The PDK used here is ASAP7 with modified .lib files: the timing, capacitance and power values were changed, while the .lef, .gds and wire RC files are unchanged. All results below are for the modified .lib, and differ from what the original PDK gives.

[src/rtl/blink_sequencer.sv]
// rtl/blink_sequencer.sv - shared-prescaler multi-channel LED blink controller
//
// One prescaler produces a common tick. Each of NUM_CH channels toggles its
// led output every period[i] ticks while enabled. Periods and enables are
// written at run time through a valid/ready config port.
//
// Ports:
//   clk         system clock
//   rst         synchronous active-high reset
//   cfg_valid   config request valid
//   cfg_ready   config request accepted this cycle when high with cfg_valid
//   cfg_ch      target channel index
//   cfg_period  toggle period in ticks (0 = channel off)
//   cfg_en      channel enable
//   cfg_err     one-cycle pulse when an accepted write targets a missing channel
//   tick        one-cycle strobe, once per PRESCALE clocks
//   led         per-channel blink outputs
module blink_sequencer #(
  parameter int NUM_CH   = 5,
  parameter int PRESCALE = 750,
  parameter int CNT_W    = 16,
  parameter int CH_W     = 3
) (
  input  logic              clk,
  input  logic              rst,
  input  logic              cfg_valid,
  output logic              cfg_ready,
  input  logic [CH_W-1:0]   cfg_ch,
  input  logic [CNT_W-1:0]  cfg_period,
  input  logic              cfg_en,
  output logic              cfg_err,
  output logic              tick,
  output logic [NUM_CH-1:0] led
);

  localparam int PC_W = (PRESCALE > 1) ? $clog2(PRESCALE) : 1;

  typedef enum logic {
    IDLE,
    APPLY
  } state_t;

  state_t state;
  state_t next_state;

  logic [PC_W-1:0]   pc;
  logic              wrap;
  logic              accept;
  logic [NUM_CH-1:0] apply_hit;

  logic [CH_W-1:0]   lat_ch;
  logic [CNT_W-1:0]  lat_period;
  logic              lat_en;

  logic [CNT_W-1:0]  period [NUM_CH];
  logic [CNT_W-1:0]  cnt    [NUM_CH];
  logic              en     [NUM_CH];

  assign wrap = (pc == PC_W'(PRESCALE - 1));

  always_ff @(posedge clk) begin
    if (rst) begin
      state <= IDLE;
    end else begin
      state <= next_state;
    end
  end

  // cfg_ready is held low during reset so nothing is captured while rst is high.
  always_comb begin
    next_state = state;
    cfg_ready  = 1'b0;
    accept     = 1'b0;
    case (state)
      IDLE: begin
        cfg_ready = !rst;
        accept    = cfg_valid && !rst;
        if (accept) begin
          next_state = APPLY;
        end
      end
      APPLY: begin
        next_state = IDLE;
      end
      default: begin
        next_state = IDLE;
      end
    endcase
  end

  // An out-of-range latched channel matches no index, so APPLY writes nothing.
  always_comb begin
    apply_hit = '0;
    for (int i = 0; i < NUM_CH; i++) begin
      if (state == APPLY && lat_ch == CH_W'(i)) begin
        apply_hit[i] = 1'b1;
      end
    end
  end

  always_ff @(posedge clk) begin
    if (rst) begin
      pc         <= '0;
      tick       <= 1'b0;
      cfg_err    <= 1'b0;
      led        <= '0;
      lat_ch     <= '0;
      lat_period <= '0;
      lat_en     <= 1'b0;
      for (int i = 0; i < NUM_CH; i++) begin
        period[i] <= '0;
        cnt[i]    <= '0;
        en[i]     <= 1'b0;
      end
    end else begin
      pc   <= wrap ? '0 : pc + PC_W'(1);
      tick <= wrap;
      // Registered at the accept edge so the pulse lands on the APPLY cycle.
      cfg_err <= accept && (int'(cfg_ch) >= NUM_CH);
      if (accept) begin
        lat_ch     <= cfg_ch;
        lat_period <= cfg_period;
        lat_en     <= cfg_en;
      end
      for (int i = 0; i < NUM_CH; i++) begin
        // A config write takes priority over a coincident wrap on its channel.
        if (apply_hit[i]) begin
          period[i] <= lat_period;
          en[i]     <= lat_en;
          cnt[i]    <= '0;
          led[i]    <= 1'b0;
        end else if (wrap) begin
          if (en[i] && period[i] != '0) begin
            if (cnt[i] == period[i] - CNT_W'(1)) begin
              cnt[i] <= '0;
              led[i] <= ~led[i];
            end else begin
              cnt[i] <= cnt[i] + CNT_W'(1);
            end
          end else begin
            cnt[i] <= '0;
            led[i] <= 1'b0;
          end
        end
      end
    end
  end

endmodule

[config.mk]
export PLATFORM = asap7
export DESIGN_NAME = blink_sequencer
export DESIGN_NICKNAME = d
export VERILOG_FILES = /design/src/rtl/blink_sequencer.sv
export SDC_FILE = /design/constraint.sdc
export NUM_CORES = 1
export LEC_CHECK = 0
export BUFFER_PORTS_ARGS = -buffer_cell BUFx2_ASAP7_75t_R
export CAP_MARGIN = 30
export CORE_MARGIN = 1
export CORE_UTILIZATION = 63
export CORNER = TC
export CTS_CLUSTER_DIAMETER = 50
export CTS_CLUSTER_SIZE = 30
export DETAILED_ROUTE_END_ITERATION = 7
export HOLD_SLACK_MARGIN = 3.0
export MAX_ROUTING_LAYER = M5
export PLACE_DENSITY = 0.82
export SYNTH_ARGS = -nofsm -noshare
export SYNTH_HDL_FRONTEND = slang
export SYNTH_SLANG_ARGS = --single-unit
export TC_NLDM_LIB_FILES = /design/modified/asap7sc7p5t_AO_RVT_TT_nldm_211120.lib /design/modified/asap7sc7p5t_INVBUF_RVT_TT_nldm_220122.lib /design/modified/asap7sc7p5t_OA_RVT_TT_nldm_211120.lib /design/modified/asap7sc7p5t_SIMPLE_RVT_TT_nldm_211120.lib /design/modified/asap7sc7p5t_SEQ_RVT_TT_nldm_220123.lib
[constraint.sdc]
# times in ps, capacitances in fF
create_clock -name clk -period 755 [get_ports clk]
set_input_delay 75.5 -clock clk [delete_from_list [all_inputs] [get_ports clk]]
set_output_delay 75.5 -clock clk [all_outputs]
set_load 1 [all_outputs]
[asap7_excerpts/config.mk]
# Some lines of asap7/config.mk
# The design's config.mk overrides what is set with ?=.
export DONT_USE_CELLS          = *x1p*_ASAP7* *xp*_ASAP7*
export DONT_USE_CELLS          += SDF* ICG*
export PLACE_DENSITY ?= 0.60
export MIN_ROUTING_LAYER       ?= M2
export MIN_CLK_ROUTING_LAYER   ?= M4
export MAX_ROUTING_LAYER       ?= M7
[asap7_excerpts/tech.lef]
# Some lines of asap7/lef/asap7_tech_1x_201209.lef
LAYER M1
  TYPE ROUTING ;
  DIRECTION VERTICAL ;
  PITCH 0.036 ;
  WIDTH 0.018 ;
END M1
LAYER M2
  TYPE ROUTING ;
  DIRECTION HORIZONTAL ;
  WIDTH 0.018 ;
  PITCH 0.045 0.036 ;
END M2
LAYER M3
  TYPE ROUTING ;
  DIRECTION VERTICAL ;
  PITCH 0.036 ;
  WIDTH 0.018 ;
END M3
LAYER M4
  TYPE ROUTING ;
  DIRECTION HORIZONTAL ;
  PITCH 0.048 ;
  WIDTH 0.024 ;
END M4
LAYER M5
  TYPE ROUTING ;
  DIRECTION VERTICAL ;
  PITCH 0.048 ;
  WIDTH 0.024 ;
END M5
LAYER M6
  TYPE ROUTING ;
  DIRECTION HORIZONTAL ;
  PITCH 0.064 ;
  WIDTH 0.032 ;
END M6
LAYER M7
  TYPE ROUTING ;
  DIRECTION VERTICAL ;
  PITCH 0.064 ;
  WIDTH 0.032 ;
  TYPE ROUTING ;
  DIRECTION VERTICAL ;
END M7
# Some lines of asap7/lef/asap7sc7p5t_28_R_1x_220121a.lef
SITE asap7sc7p5t
  CLASS CORE ;
  SIZE 0.054 BY 0.270 ;
END asap7sc7p5t
[asap7_excerpts/setRC.tcl]
# Some lines of asap7/setRC.tcl
# kohm/um and fF/um, for estimates until the routed wires are extracted.
set_layer_rc -layer M2 -resistance 4.62311E-02 -capacitance 1.84542E-01
set_layer_rc -layer M3 -resistance 3.63251E-02 -capacitance 1.53955E-01
set_layer_rc -layer M4 -resistance 2.03083E-02 -capacitance 1.89434E-01
set_layer_rc -layer M5 -resistance 1.93005E-02 -capacitance 1.71593E-01
set_layer_rc -layer M6 -resistance 1.18619E-02 -capacitance 1.76146E-01
set_layer_rc -layer M7 -resistance 1.25311E-02 -capacitance 1.47030E-01
set_wire_rc -signal -resistance 3.23151E-02 -capacitance 1.73323E-01
set_wire_rc -clock -resistance 5.13971E-02 -capacitance 1.44549E-01
[asap7_excerpts/modified/cells.lib]
/* modified .lib: these are not the original PDK's values */
/* An excerpt, not the whole library; the values are the modified ones that the flow read. It holds,
   for a selection of cell families, the type with the most instances after synthesis of the first
   run. Some cells of the worst setup path after synthesis of the first run are included. Some of
   that path's arcs have their delay table, with only the index points near the path's slews and
   loads. Of an arc's conditions, only those that set its delay on the path are kept. Further tables
   are examples, with their first few index points only. Units and nominal conditions, the same in
   each file, are given once. Everything else is left out. */
/* /design/modified/asap7sc7p5t_AO_RVT_TT_nldm_211120.lib (modified) */
library (asap7sc7p5t_AO_RVT_TT_nldm_211120) {
  delay_model : table_lookup;
  capacitive_load_unit (1,ff);
  leakage_power_unit : "1pW";
  time_unit : "1ps";
  voltage_unit : "1V";
  nom_voltage : 0.7;
  lu_table_template (delay_template_7x7_x1) {
    variable_1 : input_net_transition;
    variable_2 : total_output_net_capacitance;
  }
  power_lut_template (power_template_7x7_x1) {
    variable_1 : input_transition_time;
    variable_2 : total_output_net_capacitance;
  }
  cell (AO21x1_ASAP7_75t_R) {
    area : 0.08748;
    leakage_power () {
      value : 148.026;
    }
    pin (Y) {
      direction : output;
      function : "(A1 * A2) + (B)";
      internal_power () {
        related_pin : "B";
        when : "(!A1 * !A2)";
        rise_power (power_template_7x7_x1) {
          index_1 ("5, 10, 20");
          index_2 ("0.72, 1.44, 2.88");
          values ( \
            "0.0929862, 0.0967159, 0.0997694", \
            "0.089159, 0.092678, 0.0958438", \
            "0.0854091, 0.0883749, 0.0923698" \
          );
        }
      }
    }
    pin (A1) {
      direction : input;
      capacitance : 0.556025;
      rise_capacitance : 0.556025;
      fall_capacitance : 0.547479;
    }
    pin (A2) {
      direction : input;
      capacitance : 0.57002;
      rise_capacitance : 0.57002;
      fall_capacitance : 0.56961;
    }
    pin (B) {
      direction : input;
      capacitance : 0.570737;
      rise_capacitance : 0.56451;
      fall_capacitance : 0.570737;
    }
  }
  cell (AO22x2_ASAP7_75t_R) {
    area : 0.1458;
    pin (Y) {
      direction : output;
      function : "(A1 * A2) + (B1 * B2)";
      timing () {
        related_pin : "B1";
        timing_sense : positive_unate;
        timing_type : combinational;
        when : "(!A1 * A2 * B2)";
        cell_rise (delay_template_7x7_x1) {
          index_1 ("10, 20");
          index_2 ("1.44, 2.88");
          values ( \
            "30.5686, 35.7277", \
            "33.6373, 38.7804" \
          );
        }
      }
    }
    pin (A1) {
      direction : input;
      capacitance : 0.510194;
      rise_capacitance : 0.510194;
      fall_capacitance : 0.509148;
    }
    pin (A2) {
      direction : input;
      capacitance : 0.558678;
      rise_capacitance : 0.552116;
      fall_capacitance : 0.558678;
    }
    pin (B1) {
      direction : input;
      capacitance : 0.546109;
      rise_capacitance : 0.546109;
      fall_capacitance : 0.537744;
    }
    pin (B2) {
      direction : input;
      capacitance : 0.584891;
      rise_capacitance : 0.584861;
      fall_capacitance : 0.584891;
    }
  }
}
/* /design/modified/asap7sc7p5t_INVBUF_RVT_TT_nldm_220122.lib (modified) */
library (asap7sc7p5t_INVBUF_RVT_TT_nldm_211120) {
  lu_table_template (delay_template_7x7_x1) {
    variable_1 : input_net_transition;
    variable_2 : total_output_net_capacitance;
  }
  cell (BUFx2_ASAP7_75t_R) {
    area : 0.0729;
    leakage_power () {
      value : 181.447;
    }
    pin (Y) {
      direction : output;
      function : "A";
      timing () {
        related_pin : "A";
        timing_sense : positive_unate;
        timing_type : combinational;
        cell_rise (delay_template_7x7_x1) {
          index_1 ("5, 10");
          index_2 ("1.44, 2.88, 5.76");
          values ( \
            "21.5953, 25.8233, 33.4423", \
            "23.8621, 28.0014, 35.7599" \
          );
        }
      }
    }
    pin (A) {
      direction : input;
      capacitance : 0.406052;
      rise_capacitance : 0.406052;
      fall_capacitance : 0.406015;
    }
  }
  cell (INVx1_ASAP7_75t_R) {
    area : 0.04374;
    leakage_power () {
      value : 105.387;
    }
    pin (Y) {
      direction : output;
      function : "!A";
      timing () {
        related_pin : "A";
        timing_sense : negative_unate;
        timing_type : combinational;
        cell_rise (delay_template_7x7_x1) {
          index_1 ("10, 20");
          index_2 ("0.72, 1.44, 2.88");
          values ( \
            "14.3539, 19.1662, 28.5663", \
            "19.1288, 25.1932, 34.9216" \
          );
        }
      }
    }
    pin (A) {
      direction : input;
      capacitance : 0.52074;
      rise_capacitance : 0.52074;
      fall_capacitance : 0.520503;
    }
  }
}
/* /design/modified/asap7sc7p5t_OA_RVT_TT_nldm_211120.lib (modified) */
library (asap7sc7p5t_OA_RVT_TT_nldm_211120) {
  lu_table_template (delay_template_7x7_x1) {
    variable_1 : input_net_transition;
    variable_2 : total_output_net_capacitance;
  }
  cell (OAI21x1_ASAP7_75t_R) {
    area : 0.11664;
    leakage_power () {
      value : 175.106;
    }
    pin (Y) {
      direction : output;
      function : "(!A1 * !A2) + (!B)";
      timing () {
        related_pin : "A1";
        timing_sense : negative_unate;
        timing_type : combinational;
        cell_rise (delay_template_7x7_x1) {
          index_1 ("5, 10, 20");
          index_2 ("0.72, 1.44, 2.88");
          values ( \
            "10.4349, 13.3132, 19.0256", \
            "11.9671, 14.8743, 20.6227", \
            "15.1452, 18.2032, 23.9716" \
          );
        }
      }
    }
    pin (A1) {
      direction : input;
      capacitance : 1.23476;
      rise_capacitance : 1.23476;
      fall_capacitance : 1.21773;
    }
    pin (A2) {
      direction : input;
      capacitance : 1.05727;
      rise_capacitance : 1.05727;
      fall_capacitance : 1.05719;
    }
    pin (B) {
      direction : input;
      capacitance : 1.38827;
      rise_capacitance : 1.38589;
      fall_capacitance : 1.38827;
    }
  }
}
/* /design/modified/asap7sc7p5t_SIMPLE_RVT_TT_nldm_211120.lib (modified) */
library (asap7sc7p5t_SIMPLE_RVT_TT_nldm_211120) {
  lu_table_template (delay_template_7x7_x1) {
    variable_1 : input_net_transition;
    variable_2 : total_output_net_capacitance;
  }
  power_lut_template (power_template_7x7_x1) {
    variable_1 : input_transition_time;
    variable_2 : total_output_net_capacitance;
  }
  cell (AND3x1_ASAP7_75t_R) {
    area : 0.08748;
    leakage_power () {
      value : 145.094;
    }
    pin (Y) {
      direction : output;
      function : "(A * B * C)";
      timing () {
        related_pin : "A";
        timing_sense : positive_unate;
        timing_type : combinational;
        cell_rise (delay_template_7x7_x1) {
          index_1 ("5, 10, 20");
          index_2 ("0.72, 1.44");
          values ( \
            "23.6555, 27.7404", \
            "25.0549, 29.191", \
            "28.1503, 32.1675" \
          );
        }
      }
    }
    pin (A) {
      direction : input;
      capacitance : 0.477702;
      rise_capacitance : 0.477173;
      fall_capacitance : 0.477702;
    }
    pin (B) {
      direction : input;
      capacitance : 0.447942;
      rise_capacitance : 0.447942;
      fall_capacitance : 0.438292;
    }
    pin (C) {
      direction : input;
      capacitance : 0.447355;
      rise_capacitance : 0.447355;
      fall_capacitance : 0.436814;
    }
  }
  cell (NAND2x1_ASAP7_75t_R) {
    area : 0.08748;
    leakage_power () {
      value : 146.889;
    }
    pin (Y) {
      direction : output;
      function : "(!A) + (!B)";
      timing () {
        related_pin : "A";
        timing_sense : negative_unate;
        timing_type : combinational;
        cell_rise (delay_template_7x7_x1) {
          index_1 ("5, 10");
          index_2 ("0.72, 1.44");
          values ( \
            "14.8393, 19.0781", \
            "17.2923, 21.6702" \
          );
        }
      }
    }
    pin (A) {
      direction : input;
      capacitance : 1.0694;
      rise_capacitance : 1.0694;
      fall_capacitance : 1.03029;
    }
    pin (B) {
      direction : input;
      capacitance : 1.06956;
      rise_capacitance : 1.06795;
      fall_capacitance : 1.06956;
    }
  }
  cell (NOR2x1_ASAP7_75t_R) {
    area : 0.08748;
    leakage_power () {
      value : 139.507;
    }
    pin (Y) {
      direction : output;
      function : "(!A * !B)";
      timing () {
        related_pin : "A";
        timing_sense : negative_unate;
        timing_type : combinational;
        cell_rise (delay_template_7x7_x1) {
          index_1 ("5, 10");
          index_2 ("0.72, 1.44, 2.88");
          values ( \
            "16.808, 21.8891, 31.8988", \
            "19.5311, 24.6522, 34.7139" \
          );
        }
      }
    }
    pin (A) {
      direction : input;
      capacitance : 0.911238;
      rise_capacitance : 0.877006;
      fall_capacitance : 0.911238;
    }
    pin (B) {
      direction : input;
      capacitance : 0.925634;
      rise_capacitance : 0.925634;
      fall_capacitance : 0.923386;
    }
  }
  cell (OR3x1_ASAP7_75t_R) {
    area : 0.08748;
    leakage_power () {
      value : 208.44;
    }
    pin (Y) {
      direction : output;
      function : "(A) + (B) + (C)";
      timing () {
        related_pin : "C";
        timing_sense : positive_unate;
        timing_type : combinational;
        cell_fall (delay_template_7x7_x1) {
          index_1 ("20, 40, 80");
          index_2 ("1.44, 2.88, 5.76, 11.52");
          values ( \
            "48.656, 56.9519, 71.3663, 98.1554", \
            "53.8686, 62.2219, 76.5957, 103.44", \
            "61.4772, 70.1205, 84.7441, 111.74" \
          );
        }
      }
      internal_power () {
        related_pin : "C";
        rise_power (power_template_7x7_x1) {
          index_1 ("5, 10");
          index_2 ("0.72, 1.44");
          values ( \
            "0.0685849, 0.0714544", \
            "0.0660561, 0.0688723" \
          );
        }
      }
    }
    pin (A) {
      direction : input;
      capacitance : 0.520528;
      rise_capacitance : 0.520528;
      fall_capacitance : 0.518683;
    }
    pin (B) {
      direction : input;
      capacitance : 0.486695;
      rise_capacitance : 0.476734;
      fall_capacitance : 0.486695;
    }
    pin (C) {
      direction : input;
      capacitance : 0.486946;
      rise_capacitance : 0.476056;
      fall_capacitance : 0.486946;
    }
  }
  cell (OR4x1_ASAP7_75t_R) {
    area : 0.10206;
    pin (Y) {
      direction : output;
      function : "(A) + (B) + (C) + (D)";
      timing () {
        related_pin : "C";
        timing_sense : positive_unate;
        timing_type : combinational;
        cell_fall (delay_template_7x7_x1) {
          index_1 ("20, 40, 80");
          index_2 ("2.88, 5.76");
          values ( \
            "69.6059, 85.0692", \
            "74.9742, 90.4065", \
            "83.9922, 99.7899" \
          );
        }
      }
    }
    pin (A) {
      direction : input;
      capacitance : 0.524634;
      rise_capacitance : 0.524634;
      fall_capacitance : 0.521398;
    }
    pin (B) {
      direction : input;
      capacitance : 0.485632;
      rise_capacitance : 0.476145;
      fall_capacitance : 0.485632;
    }
    pin (C) {
      direction : input;
      capacitance : 0.482044;
      rise_capacitance : 0.472586;
      fall_capacitance : 0.482044;
    }
    pin (D) {
      direction : input;
      capacitance : 0.499164;
      rise_capacitance : 0.488217;
      fall_capacitance : 0.499164;
    }
  }
  cell (XNOR2x2_ASAP7_75t_R) {
    area : 0.16038;
    leakage_power () {
      value : 418.67;
    }
    pin (Y) {
      direction : output;
      function : "(A * B) + (!A * !B)";
      timing () {
        related_pin : "A";
        timing_sense : positive_unate;
        timing_type : combinational;
        when : "B";
        cell_rise (delay_template_7x7_x1) {
          index_1 ("5, 10, 20");
          index_2 ("1.44, 2.88, 5.76");
          values ( \
            "34.4099, 40.2171, 50.1898", \
            "36.2242, 42.0306, 52.0053", \
            "39.7568, 45.544, 55.4816" \
          );
        }
      }
    }
    pin (A) {
      direction : input;
      capacitance : 0.885116;
      rise_capacitance : 0.881238;
      fall_capacitance : 0.885116;
    }
    pin (B) {
      direction : input;
      capacitance : 0.855717;
      rise_capacitance : 0.855717;
      fall_capacitance : 0.760551;
    }
  }
}
/* /design/modified/asap7sc7p5t_SEQ_RVT_TT_nldm_220123.lib (modified) */
library (asap7sc7p5t_SEQ_RVT_TT_nldm_220123) {
  lu_table_template (delay_template_7x7) {
    variable_1 : input_net_transition;
    variable_2 : total_output_net_capacitance;
  }
  power_lut_template (passive_power_template_7x1) {
    variable_1 : input_transition_time;
  }
  cell (DFFHQNx1_ASAP7_75t_R) {
    area : 0.2916;
    leakage_power () {
      value : 310.145;
    }
    pin (QN) {
      direction : output;
      function : "IQN";
      timing () {
        related_pin : "CLK";
        timing_sense : non_unate;
        timing_type : rising_edge;
        cell_fall (delay_template_7x7) {
          index_1 ("5, 10, 20");
          index_2 ("2.88, 5.76, 11.52");
          values ( \
            "81.9334, 99.206, 127.884", \
            "84.3495, 101.623, 130.293", \
            "88.8965, 106.174, 134.855" \
          );
        }
      }
    }
    pin (CLK) {
      direction : input;
      capacitance : 0.422515;
      rise_capacitance : 0.422276;
      fall_capacitance : 0.422515;
      internal_power () {
        when : "(!D * !QN)";
        fall_power (passive_power_template_7x1) {
          index_1 ("5, 10, 20");
          values ( \
            "0.665651, 0.66167, 0.654827" \
          );
        }
      }
    }
    pin (D) {
      direction : input;
      capacitance : 0.497352;
      rise_capacitance : 0.497352;
      fall_capacitance : 0.494578;
    }
    ff (IQN,IQNN) {
      clocked_on : "CLK";
      next_state : "!D";
    }
  }
}
(results with the modified .lib)
# ---- Word level (Yosys, flattened, before mapping)
# Memories as Yosys holds them, arrays and structs flattened.
# Cells that the tools add are included.
dict set report totals {
  out_inout_bits 8
  n_memories 3
  word_cells 259
  ram_bits 165
  ff_bits 38
}
dict set report classes {
  n_lt_le_gt_ge 1
  muxes 151
  eq_ne 15
  bitwise_logic 36
  reduce_logical 30
  add_sub_neg 11
}
# name words width read_ports rd_ports_with_merged_regs wr line_no
set memory_table {}
lappend memory_table {cnt 5 16 5 0 5 56} ;# logic [CNT_W-1:0] cnt [NUM_CH];
lappend memory_table {period 5 16 5 0 5 55} ;# logic [CNT_W-1:0] period [NUM_CH];
lappend memory_table {en 5 1 5 0 5 57} ;# logic en [NUM_CH];
# cell count
set op_table {}
lappend op_table {{2-to-1 mux 16 bit} 25}
lappend op_table {{2-to-1 mux 1 bit} 125}
lappend op_table {{adder 16 x 1 -> 16 bit (second input constant)} 5}
lappend op_table {{== test 16 bit} 5}
lappend op_table {{nonzero test 16 bit} 5}
lappend op_table {{subtractor 16 x 1 -> 16 bit (second input constant)} 5}
lappend op_table {{OR 1 bit} 30}
lappend op_table {{logical AND 1 bit} 12}
lappend op_table {{OR reduction 2 bit} 6}
lappend op_table {{adder 10 x 1 -> 10 bit (second input constant)} 1}
lappend op_table {{== test 10 bit (second input constant)} 1}
lappend op_table {{!= test 2 x 1 -> 1 bit (second input constant)} 5}
lappend op_table {{AND reduction 2 bit} 5}
lappend op_table {{== test 3 x 2 -> 1 bit (second input constant)} 2}
lappend op_table {{inverter 1 bit} 6}
lappend op_table {{== test 3 x 1 -> 1 bit (second input constant)} 1}
lappend op_table {{== test 3 bit (second input constant)} 1}
lappend op_table {{greater-or-equal comparator 3 bit (second input constant)} 1}
lappend op_table {{logical NOT 3 bit} 1}
lappend op_table {{case mux 1 bit (2 select lines)} 1}
lappend op_table {{logical NOT 1 bit} 1}

# ---- Longest topological paths before layout
# Gate-level depths: netlist of the first run.
dict set report depth {
  ltp_word 11
  depth_mapped 11
  depth_no_buf 8
}

# ---- Worst setup path before layout of the first run
# No wires, ideal clock.
dict set report synth_path {
  path_kind {reg-to-reg}
  startpoint {mem cnt[2][2]}
  endpoint {mem cnt[2][15]}
  stages_incl_launch_ff 9
  required_time_ps 726.7
  synth_period_minus_slack_ps 543.1
  path_slack_ps 211.9
  arrival_time_ps 514.8
  setup_time_ps 28.3
  path_buffers 0
  path_cell_list {DFFHQNx1 > OR4x1 > OR4x1 > OR3x1 > OR3x1 > OR3x1 > OR4x1 > INVx1 > AO22x2}
}
# element line_no
set synth_rtl {}
lappend synth_rtl {{start: declaration} 56}

# ---- Use of the excerpt's cells after synthesis of the first run
# lib_cell count total_area_um2
set synth_cells_by_type {}
lappend synth_cells_by_type {AO21x1 259 22.657}
lappend synth_cells_by_type {DFFHQNx1 203 59.195}
lappend synth_cells_by_type {INVx1 203 8.879}
lappend synth_cells_by_type {OR3x1 107 9.360}
lappend synth_cells_by_type {AND3x1 90 7.873}
lappend synth_cells_by_type {BUFx2 87 6.342}
lappend synth_cells_by_type {NOR2x1 72 6.299}
lappend synth_cells_by_type {XNOR2x2 56 8.981}
lappend synth_cells_by_type {NAND2x1 46 4.024}
lappend synth_cells_by_type {OR4x1 28 2.858}
lappend synth_cells_by_type {OAI21x1 24 2.799}
lappend synth_cells_by_type {AO22x2 1 0.146}
lappend synth_cells_by_type {{other types (21)} 277 32.295}
lappend synth_cells_by_type {{all cells} 1453 171.709}

# ---- Slew, load and delay along the worst setup path after synthesis of the first run
# No wires, ideal clock.
dict set report synth_path_start {
  path_kind {reg-to-reg}
  launch_clock_arrival_ps 0.0
}
# lib_cell pins edge_in_out input_slew_ps load_fF cell_delay_ps t_out_ps
set synth_arcs {}
lappend synth_arcs {DFFHQNx1 {CLK to QN} {rise to fall} 0.0 3.53 83.4 83.4}
lappend synth_arcs {OR4x1 {C to Y} {fall to fall} 54.3 2.99 78.8 162.2}
lappend synth_arcs {OR4x1 {D to Y} {fall to fall} 41.9 2.01 69.8 232.1}
lappend synth_arcs {OR3x1 {C to Y} {fall to fall} 33.0 3.02 61.1 293.1}
lappend synth_arcs {OR3x1 {C to Y} {fall to fall} 38.7 2.96 62.3 355.4}
lappend synth_arcs {OR3x1 {C to Y} {fall to fall} 38.3 1.99 56.6 412.0}
lappend synth_arcs {OR4x1 {D to Y} {fall to fall} 29.8 0.52 56.1 468.1}
lappend synth_arcs {INVx1 {A to Y} {fall to rise} 18.5 0.55 17.0 485.1}
lappend synth_arcs {AO22x2 {B1 to Y} {rise to rise} 18.0 0.50 29.7 514.8}
dict set report synth_path_end {
  arrival_time_ps 514.8
  required_time_ps 726.7
  path_slack_ps 211.9
}

(results with the modified .lib)
==> results_dict.tcl, run 1 <==
set metrics [dict create \
    status "finished clean" \
    required_ps 868 \
    root_buffer "BUFx4" \
    drv_cap 0 \
    synthTopCellsByArea "DFFHQNx1, AO21x1, OR3x1" \
    relSlewSlack_pct 26.4 \
    grt_overflow 0 \
    dpl_cell_area_um2 172 \
    cts_resized 0 \
    finalCriticalPeriod_ps 612 \
    gr-usage-all-layers_pct 13.3 \
    synth.distinct_cells 33 \
    drcViolationCount 0 \
    stdcell_area_um2 175 \
    die_area_um2 343 \
    port-buffer-count 30 \
    syn2layout_area_growth_pct 2.13 \
    finalSetupViolations 0 \
    grt_pass1_vias 10700 \
    cts_max_path_buffers 3 \
    vias_per_cell 7.56 \
    grt_max_degree 63 \
    yosysTopAreaCellShare_pct 34.5 \
    crit_buf_inv 0 \
    syn_area_um2 172 \
    seqPwrFrac_pct 66.4 \
    crit_family "simple AND/OR/NAND/NOR gates" \
    syn_nets 1476 \
    grt_pass1_wl_um 4840 \
    path_cells "AND5x1, AND5x1, XNOR2x2, OR5x1, OR5x1, OA21x2, AO21x1, AO22x1" \
    synth_top_area_cell "DFFHQNx1" \
    initial_core_util_pct 64.4 \
    dp_hpwl_um 2120 \
    vdd_drop_max_uv 2680 \
    drive_gt1_share_pct 19.6 \
    tightest_slew_ps 236 \
    maxSlewViolCount 0 \
    synth_cells 1453 \
    synth_common_cells "AO21x1, DFFHQNx1, INVx1, OR3x1, AND3x1" \
    io_pins 31 \
    drt-pass1-iter-count 4 \
    combPwrFrac_pct 11.7 \
    rows 60 \
    grt_setup_unrepaired "no" \
    clock_sinks 203 \
    nets 1464 \
    synth_ff_type "DFFHQNx1" \
    numCtsBuffers 10 \
    antenna_left 0 \
    hold_class "in2reg" \
    p_sw_share_pct 21.4 \
    core_area_um2 267 \
    clk_pin_slew_ps 38 \
    path_max_fanout 30 \
    fin_worst_skew_ps 12.9 \
    timing.fmax_mhz 1630 \
    drtIter0Drc 305 \
    synth.most_common_cell "AO21x1" \
    synth_async_sr_flop_share_pct 0 \
    end_kind "flop" \
    whs_ps 7.08 \
    worstSetupStartpointType "flop" \
    antenna_cells 0 \
    vias 11800 \
    leakage_nw 259 \
    cts_tree "done" \
    ys_seq_elements 203 \
    hold_viol 0 \
    postSynthAreaPerCell_um2 0.118 \
    worstPathArrival_ps 725 \
    cpPeakStageDelay_ps 103 \
    place.gp.congestion 0.606 \
    synth_warnings 1 \
    seq_area_frac_synth_pct 34.5 \
    fin_tns_setup_ps 0 \
    routed_wl_um 2980 \
    clockPowerShare_pct 21.8 \
    period_share_pct 81.1 \
    intPower_w 0.000449 \
    powerDensity_nw_per_um2 3260 \
    netSwitchingPower_w 0.000122 \
    clock_latency_ps 115 \
    wire_per_inst_um 1.91 \
    die_y_um 18.5 \
    fp.dieW_um 18.5 \
    critPathSlowestCell "DFFHQNx1" \
    h-tree-depth 1 \
    crit_type "reg2reg" \
]
[path summary, 6_finish.rpt]
path | start | end | slack, ps | cells after the start
setup / recovery | period[0][65] | cnt[4][2] | 143 | 8
hold / removal | cfg_period[5] | lat_period[5] | 7 | 3
setup reg to reg | period[0][65] | cnt[4][2] | 143 | 8
hold reg to reg | period[0][46] | period[0][46] | 75 | 1
[final cells by class]
type                    instances  area, µm²
fillers                      1422       91.4
repair buffers                 65       4.86
flip-flops and latches        203       59.2
clock inverters                 1      0.117
clock buffers                  11       1.71
well taps                     120       3.50
multi-input cells             958       97.1
inverters                     203       8.88
[power groups by stage]
stage | clock network, W | logic, W | registers [W]
after global routing | 0.000134 | 0.0000700 | 0.000380
final | 0.000125 | 0.0000670 | 0.000380
after global placement | 0 | 0.0000638 | 0.000396
after detailed placement | 0 | 0.0000648 | 0.000397
after CTS | 0.000126 | 0.0000664 | 0.000380
after floorplan | 0 | 0.0000617 | 0.000394
[sequential cells by signal, indices dropped and copies added, names as in the netlist, 3 cells and up]
signal,cells
cnt,80
en,5
lat_ch,3
lat_period,16
led,5
pc,10
period,80
[cell usage in the layout, fill, tap and decap left out, types with 3 or more instances in the layout]
cell	count
AND2x2	37
NAND2x1	46
NOR3x1	7
OAI21x1	24
XOR2x2	41
BUFx4	3
BUFx2	57
BUFx3	8
AOI211x1	7
OR3x1	107
BUFx8	8
NAND3x1	6
OA211x2	17
AND3x1	90
NOR2x1	72
INVx1	203
XNOR2x2	56
OR2x2	35
OA21x2	16
AO21x1	259
OR4x1	28
AND4x1	56
AND5x1	23
AO22x1	3
OR5x1	7
AOI21x1	11
DFFHQNx1	203
[kinds of logic after synthesis]
logic type	count (synthesis)	share of synthesized area, %
flops	203	34.5
simple gates	514	28.0
xor+xnor	97	9.06
buf+inv	292	8.97
compound gates	347	19.5
[worst min-delay path: cells and delay by family]
family / cells / cell delay [ps]
buf+inv: 2 / 41
compound gates: 1 / 27
[stage by stage]
stage / power [W] / setup slack (ps) / cells / util, %
after floorplan: 0.000456 / 212 / 1453 / -
after detailed placement: 0.000461 / 154 / 1522 / 64.3
after global placement: 0.000460 / 160 / 1522 / 64.3
after CTS: 0.000573 / 151 / 1554 / 65.5
final: 0.000571 / 143 / 1561 / 65.7
after global routing: 0.000584 / 135 / 1561 / 65.7
[timing repair]
action,4_1_cts,5_1_grt
hold endpoints to repair,20,7
setup buffers,0,0
hold buffers,20,7
[layer usage]
| layer | share of wire (%) | vias to the layer above | track usage (%) | wire length, µm |
|---|---|---|---|---|
| M5 | 1.1 | 0 | 1.02 | 32 |
| M6 | 0 | 0 | - | 0 |
| M1 | - | 4897 | - | - |
| M4 | 7.7 | 27 | 1.58 | 230 |
| M3 | 51 | 468 | 21.8 | 1530 |
| M2 | 40 | 6412 | 25.0 | 1190 |
| M7 | 0 | - | - | 0 |
No activity file was read; power rests on OpenSTA's default activity.
==> run 2: changes to the inputs <==
- ABC_AREA: default -> 1
- CORE_UTILIZATION: 63 -> 57
- PLACE_DENSITY: 0.82 -> 0.79
- clock period: 755 -> 530 ps (I/O delays scaled with it)
(results with the modified .lib)
==> run 2 against run 1 <==
  * Sequential power up 43%
  * Routed wire length up 2.2%
  * Synthesized area up 5.3%
  * Via count down 3.3%
  * Combinational power up 99%
  * Final area up 7.4%
  * Global-route usage down 0.77 points
  * Synthesized cell count down 1.3%
  * Fmax up 26%
  * Register-to-register slack worse by 98 ps
  * Utilization down 5.3 points
  * Critical path type unchanged
==> results_dict.tcl, run 2 <==
set metrics [dict create \
    status "finished clean" \
    die_area_um2 392 \
    synth_common_cells "DFFHQNx1, INVx1, AND2x2, AND3x1, OAI21x1" \
    fillers 1597 \
    drive_gt1_share_pct 29.2 \
    worstSetupStartpointType "flop" \
    hold_viol 0 \
    wire_per_inst_um 1.89 \
    end_kind "flop" \
    drtIter0Drc 266 \
    gr-usage-all-layers_pct 12.5 \
    grt_max_degree 38 \
    vdd_drop_max_uv 2040 \
    relSlewSlack_pct 43.9 \
    drt-pass1-iter-count 4 \
    h-tree-depth 1 \
    yosysTopAreaCellShare_pct 32.7 \
    required_ps 635 \
    seq_area_frac_synth_pct 32.7 \
    ctsHoldBuffers 42 \
    synth_cells 1434 \
    grt_pass1_vias 10800 \
    multiInputGateArea_um2 108 \
    maxSlewViolCount 0 \
    layout_commonest_cell "DFFHQNx1" \
    antenna_left 0 \
    cts_max_path_buffers 3 \
    powerDensity_nw_per_um2 4540 \
    syn_area_um2 181 \
    core_area_um2 312 \
    grt_setup_unrepaired "no" \
    port-buffer-count 30 \
    cts_resized 0 \
    worstPathArrival_ps 590 \
    vias_per_cell 7.08 \
    synth_top_area_cell "DFFHQNx1" \
    reg_top3 "cnt: 80 flops, period: 80 flops, lat_period: 16 flops" \
    drcViolationCount 0 \
    worst_slack_ps 44.9 \
    synthTopCellsByArea "DFFHQNx1, XOR2x2, OAI21x1" \
    syn_nets 1457 \
    die_y_um 19.8 \
    period_share_pct 91.5 \
    fin_tns_setup_ps 0 \
    reg2reg_to "cnt[1][6]" \
    leakage_nw 276 \
    nets 1505 \
    fin_worst_skew_ps 9.53 \
    timing.fmax_mhz 2060 \
    synth_ff_type "DFFHQNx1" \
    antenna_cells 0 \
    numCtsBuffers 10 \
    r2r-start "period[0][18]" \
    path_max_fanout 14 \
    cp-endpoint "cnt[1][6]" \
    initial_core_util_pct 58.0 \
    ff2ff_setup_slack_ps 45 \
    seq_area_um2 59.2 \
    place.gp.congestion 0.622 \
    synth_async_sr_flop_share_pct 0 \
    postSynthAreaPerCell_um2 0.126 \
    synth.distinct_cells 37 \
    finalSetupViolations 0 \
    clock_sinks 203 \
    dp_hpwl_um 2340 \
    syn2layout_area_growth_pct 4.20 \
    clk_pin_slew_ps 39 \
    synth.most_common_cell "DFFHQNx1" \
    crit_type "reg2reg" \
    pre_cts_ws_ps 57.6 \
    routed_wl_um 3050 \
    root_buffer "BUFx4" \
    cts_tree "done" \
    cts_setup_buffers 0 \
    ys_seq_elements 203 \
    rows 65 \
    fp.dieW_um 19.8 \
    crit_start "period[0][18]" \
    drv_cap 0 \
    vias 11400 \
    grt_overflow 0 \
    finalCriticalPeriod_ps 485 \
    grt_pass1_wl_um 5050 \
    hold_class "in2reg" \
    clock_latency_ps 112 \
    layout_common_cells "DFFHQNx1, INVx1, AND2x2" \
    synth_warnings 1 \
    tightest_slew_ps 179 \
    io_pins 31 \
    ff2ff_path_depth 11 \
]
-- run 2: changes by cell type in the layout (fill, tap and decap cells not counted), moves of 27 or more --
cell,previous run,this run
AND4x1,56,19
OR2x2,35,4
AND2x2,37,138
AND3x1,90,132
NAND2x1,46,74
XOR2x2,41,112
XNOR2x2,56,25
AOI21x1,11,42
OAI22x1,1,47
OAI21x1,24,119
OR3x1,107,49
AO21x1,259,75
INVx1,203,176
-- run 2: metrics by stage --
stage / hold slack [ps] / total power (W) / instance area, µm² / instances / utilization (%)
floorplan: 60.0 / 0.000681 / 181 / 1434 / -
global placement: 70.4 / 0.000693 / 183 / 1556 / 58.8
detailed placement: 70.7 / 0.000695 / 183 / 1556 / 58.8
CTS: 3.37 / 0.000856 / 188 / 1610 / 60.4
global route: 3.10 / 0.000874 / 188 / 1612 / 60.4
finish: 5.00 / 0.000855 / 188 / 1612 / 60.4
-- run 2: area by class of cell --
type / count / area share [%]
Sequential cell: 203 / 31.4
Clock inverter: 1 / 0.0619
Timing Repair Buffer: 101 / 4.15
Tap cell: 130 / 2.01
Inverter: 179 / 4.19
Multi-Input combinational cell: 987 / 57.3
Clock buffer: 11 / 0.906
-- run 2: cell families after synthesis --
group           after synthesis  synth area share [%]
compound gates              311                  19.7
simple gates                529                  26.8
buf+inv                     244                  7.60
xor+xnor                    147                  13.1
flops                       203                  32.7
-- run 2: where the power goes --
part | switching (W) | internal (W) | leakage [nW]
Sequential | 0.00000904 | 0.000534 | 60.3
Combinational | 0.0000656 | 0.0000668 | 213
Clock | 0.000124 | 0.0000547 | 3.33
-- run 2: worst min path at each step --
stage          cells after the start        endpoint           start  slack (ps)
2_1_floorplan                      1         cfg_err       cfg_ch[1]          60
3_3_place_gp                       1        en[0][3]        en[0][3]          70
3_5_place_dp                       1        en[0][3]        en[0][3]          71
4_1_cts                            4  lat_period[12]  cfg_period[12]           3
5_1_grt                            4  lat_period[12]  cfg_period[12]           3
6_report                           4  lat_period[12]  cfg_period[12]           5
-- run 2: layer usage --
metal | vias up | wire length, µm | GRT usage (%)
M7 | - | 0 | -
M6 | 0 | 0 | -
M5 | 0 | 27 | 0.923
M4 | 25 | 192 | 1.15
M3 | 402 | 1580 | 20.8
M2 | 6222 | 1240 | 23.4
M1 | 4764 | - | -
-- run 2: worst max-delay path, cell delays in order (launching register included) --
cell and delay (ps):
DFFHQNx1 98, AND2x2 35, AND3x1 54, AND3x2 48
INVx1 22, AOI21x1 20, OA21x2 31, NAND3x1 15
OAI21x1 27, INVx4 22, NAND2x2 71, OAI22x1 28
==> run 3: changes to the inputs <==
- PLACE_DENSITY: 0.79 -> 0.77
(results with the modified .lib)
==> run 3 against run 2 <==
  * Combinational power is essentially flat
  * Hold slack improved by 1.3 ps
  * Clock power barely moved
  * Critical path depth unchanged
  * Final cell count is 0.31% lower
  * Clock skew shrank 1.1 ps
  * Global-route usage about the same
  * Register-to-register slack lost 2 ps
  * Critical endpoint is now cnt[1][12]
==> results_dict.tcl, run 3 (synthesis results as in run 2) <==
set metrics [dict create \
    status "finished clean" \
    total_power_w 0.000854 \
    stdcell_area_um2 188 \
    port-buffer-count 30 \
    worstPathArrival_ps 592 \
    worstSetupStartpointType "flop" \
    cpPeakStageDelay_ps 102 \
    die_area_um2 392 \
    io_pins 31 \
    vdd_drop_max_uv 2320 \
    fillers 1611 \
    cp-endpoint "cnt[1][12]" \
    root_buffer "BUFx4" \
    clk_pin_slew_ps 41 \
    drcViolationCount 0 \
    reg_top3 "cnt: 80 flops, period: 80 flops, lat_period: 16 flops" \
    gr-usage-m2_pct 22.1 \
    gr-usage-m4_pct 1.55 \
    relSlewSlack_pct 22.5 \
    finalCriticalPeriod_ps 487 \
    hold_viol 0 \
    ff2ff_setup_slack_ps 43 \
    leakage_nw 276 \
    place.gp.congestion 0.629 \
    vias 11400 \
    cp.depth 11 \
    seqPwrFrac_pct 63.6 \
    end_kind "flop" \
    grt_use_m3_pct 21.5 \
    period_share_pct 91.9 \
    grt_pass1_wl_um 5010 \
    fin_cells 1607 \
    hold_class "in2reg" \
    dpl_cell_area_um2 183 \
    crit_family "simple AND/OR/NAND/NOR gates" \
    die_y_um 19.8 \
    powerDensity_nw_per_um2 4550 \
    syn2layout_area_growth_pct 3.94 \
    dp_hpwl_um 2390 \
    drt-pass1-iter-count 4 \
    cts_max_path_buffers 3 \
    grt_pass1_vias 10700 \
    path_cells "AND2x2, AND3x1, AND3x2, INVx1, AOI21x1, OA21x2, NAND3x1, OAI21x1, INVx4, NAND2x2, OAI22x1" \
    timing.fmax_mhz 2050 \
    drive_gt1_share_pct 29.0 \
    busiest_layer "M2" \
    grt_max_degree 36 \
    rows 65 \
    layout_commonest_cell "DFFHQNx1" \
    combPwrFrac_pct 15.5 \
    clockPowerShare_pct 21.0 \
    cts_resized 0 \
    clock_sinks 203 \
    maxSlewViolCount 0 \
    ff2ff_path_depth 11 \
    gr-usage-all-layers_pct 12.5 \
    cts_tree "done" \
    critPathSlowestCell "DFFHQNx1" \
    p_sw_share_pct 23.3 \
    drv_cap 0 \
    initial_core_util_pct 58.0 \
    fp.dieW_um 19.8 \
    crit_start "period[0][21]" \
    r2r-start "period[0][21]" \
    h-tree-depth 1 \
    reg2reg_to "cnt[1][12]" \
    antenna_left 0 \
    netSwitchingPower_w 0.000199 \
    path_max_fanout 14 \
    layout_common_cells "DFFHQNx1, INVx1, AND2x2" \
    grt_setup_unrepaired "no" \
    finalSetupViolations 0 \
    nets 1500 \
    tightest_slew_ps 248 \
    whs_ps 6.28 \
    fin_tns_setup_ps 0 \
    vias_per_cell 7.09 \
    clock_latency_ps 113 \
    intPower_w 0.000655 \
    routed_wl_um 3080 \
    crit_type "reg2reg" \
    numCtsBuffers 10 \
    crit_buf_inv 2 \
    required_ps 635 \
    drtIter0Drc 217 \
    wire_per_inst_um 1.92 \
    core_area_um2 312 \
    antenna_cells 0 \
    dp_cells 1553 \
    grt_overflow 0 \
    fin_worst_skew_ps 8.44 \
]
[run 3: changes by cell type in the layout (fill, tap and decap cells not counted)]
cell,change
BUFx6f,-1
BUFx2,-2
BUFx3,-2
[run 3: worst min path at each step]
stage | from | end | slack (ps) | depth (start not counted)
detailed placement | en[0][3] | en[0][3] | 74 | 1
CTS | cfg_en | lat_en | 5 | 4
finish | cfg_en | lat_en | 6 | 4
global route | cfg_en | lat_en | 4 | 4
floorplan | cfg_ch[1] | cfg_err | 60 | 1
global placement | en[0][3] | en[0][3] | 74 | 1
[run 3: metrics by stage]
stage / utilization (%) / worst slack, ps
floorplan: - / 81.8
global placement: 58.7 / 60.6
detailed placement: 58.7 / 56.7
CTS: 60.2 / 47.1
global route: 60.3 / 20.3
finish: 60.3 / 42.7
[run 3: timing repair]
action                                 CTS  global route
endpoints found under the hold margin   22             2
hold buffers                            40             2
setup buffers                            0             0
[run 3: final cells by class]
type	instances	area, µm²	share of cell area [%]
multi-input combinational	987	108	57.4
inverter	179	7.90	4.21
sequential	203	59.2	31.5
clock inverter	1	0.117	0.0621
timing repair buffer	96	7.35	3.91
tap	130	3.79	2.02
clock buffer	11	1.71	0.908
[run 3: worst min-delay path, delay by kind of cell]
kind                   cells  cell delay (ps)
buffers and inverters      3               64
AOI/OAI and AO/OA          1               28
[run 3: power by group through the flow]
stage | Sequential (W) | Combinational (W) | Clock [W]
2_1_floorplan | 0.000565 | 0.000116 | 0
3_3_place_gp | 0.000567 | 0.000126 | 0
3_5_place_dp | 0.000567 | 0.000127 | 0
4_1_cts | 0.000543 | 0.000132 | 0.000181
5_1_grt | 0.000544 | 0.000138 | 0.000193
6_report | 0.000543 | 0.000132 | 0.000179
[run 3: metal layers]
layer  wire length [µm]  part of all wire, %
M2                 1240                   40
M6                    0                    0
M3                 1610                   52
M4                  197                  6.4
M7                    0                    0
M5                   26                 0.84
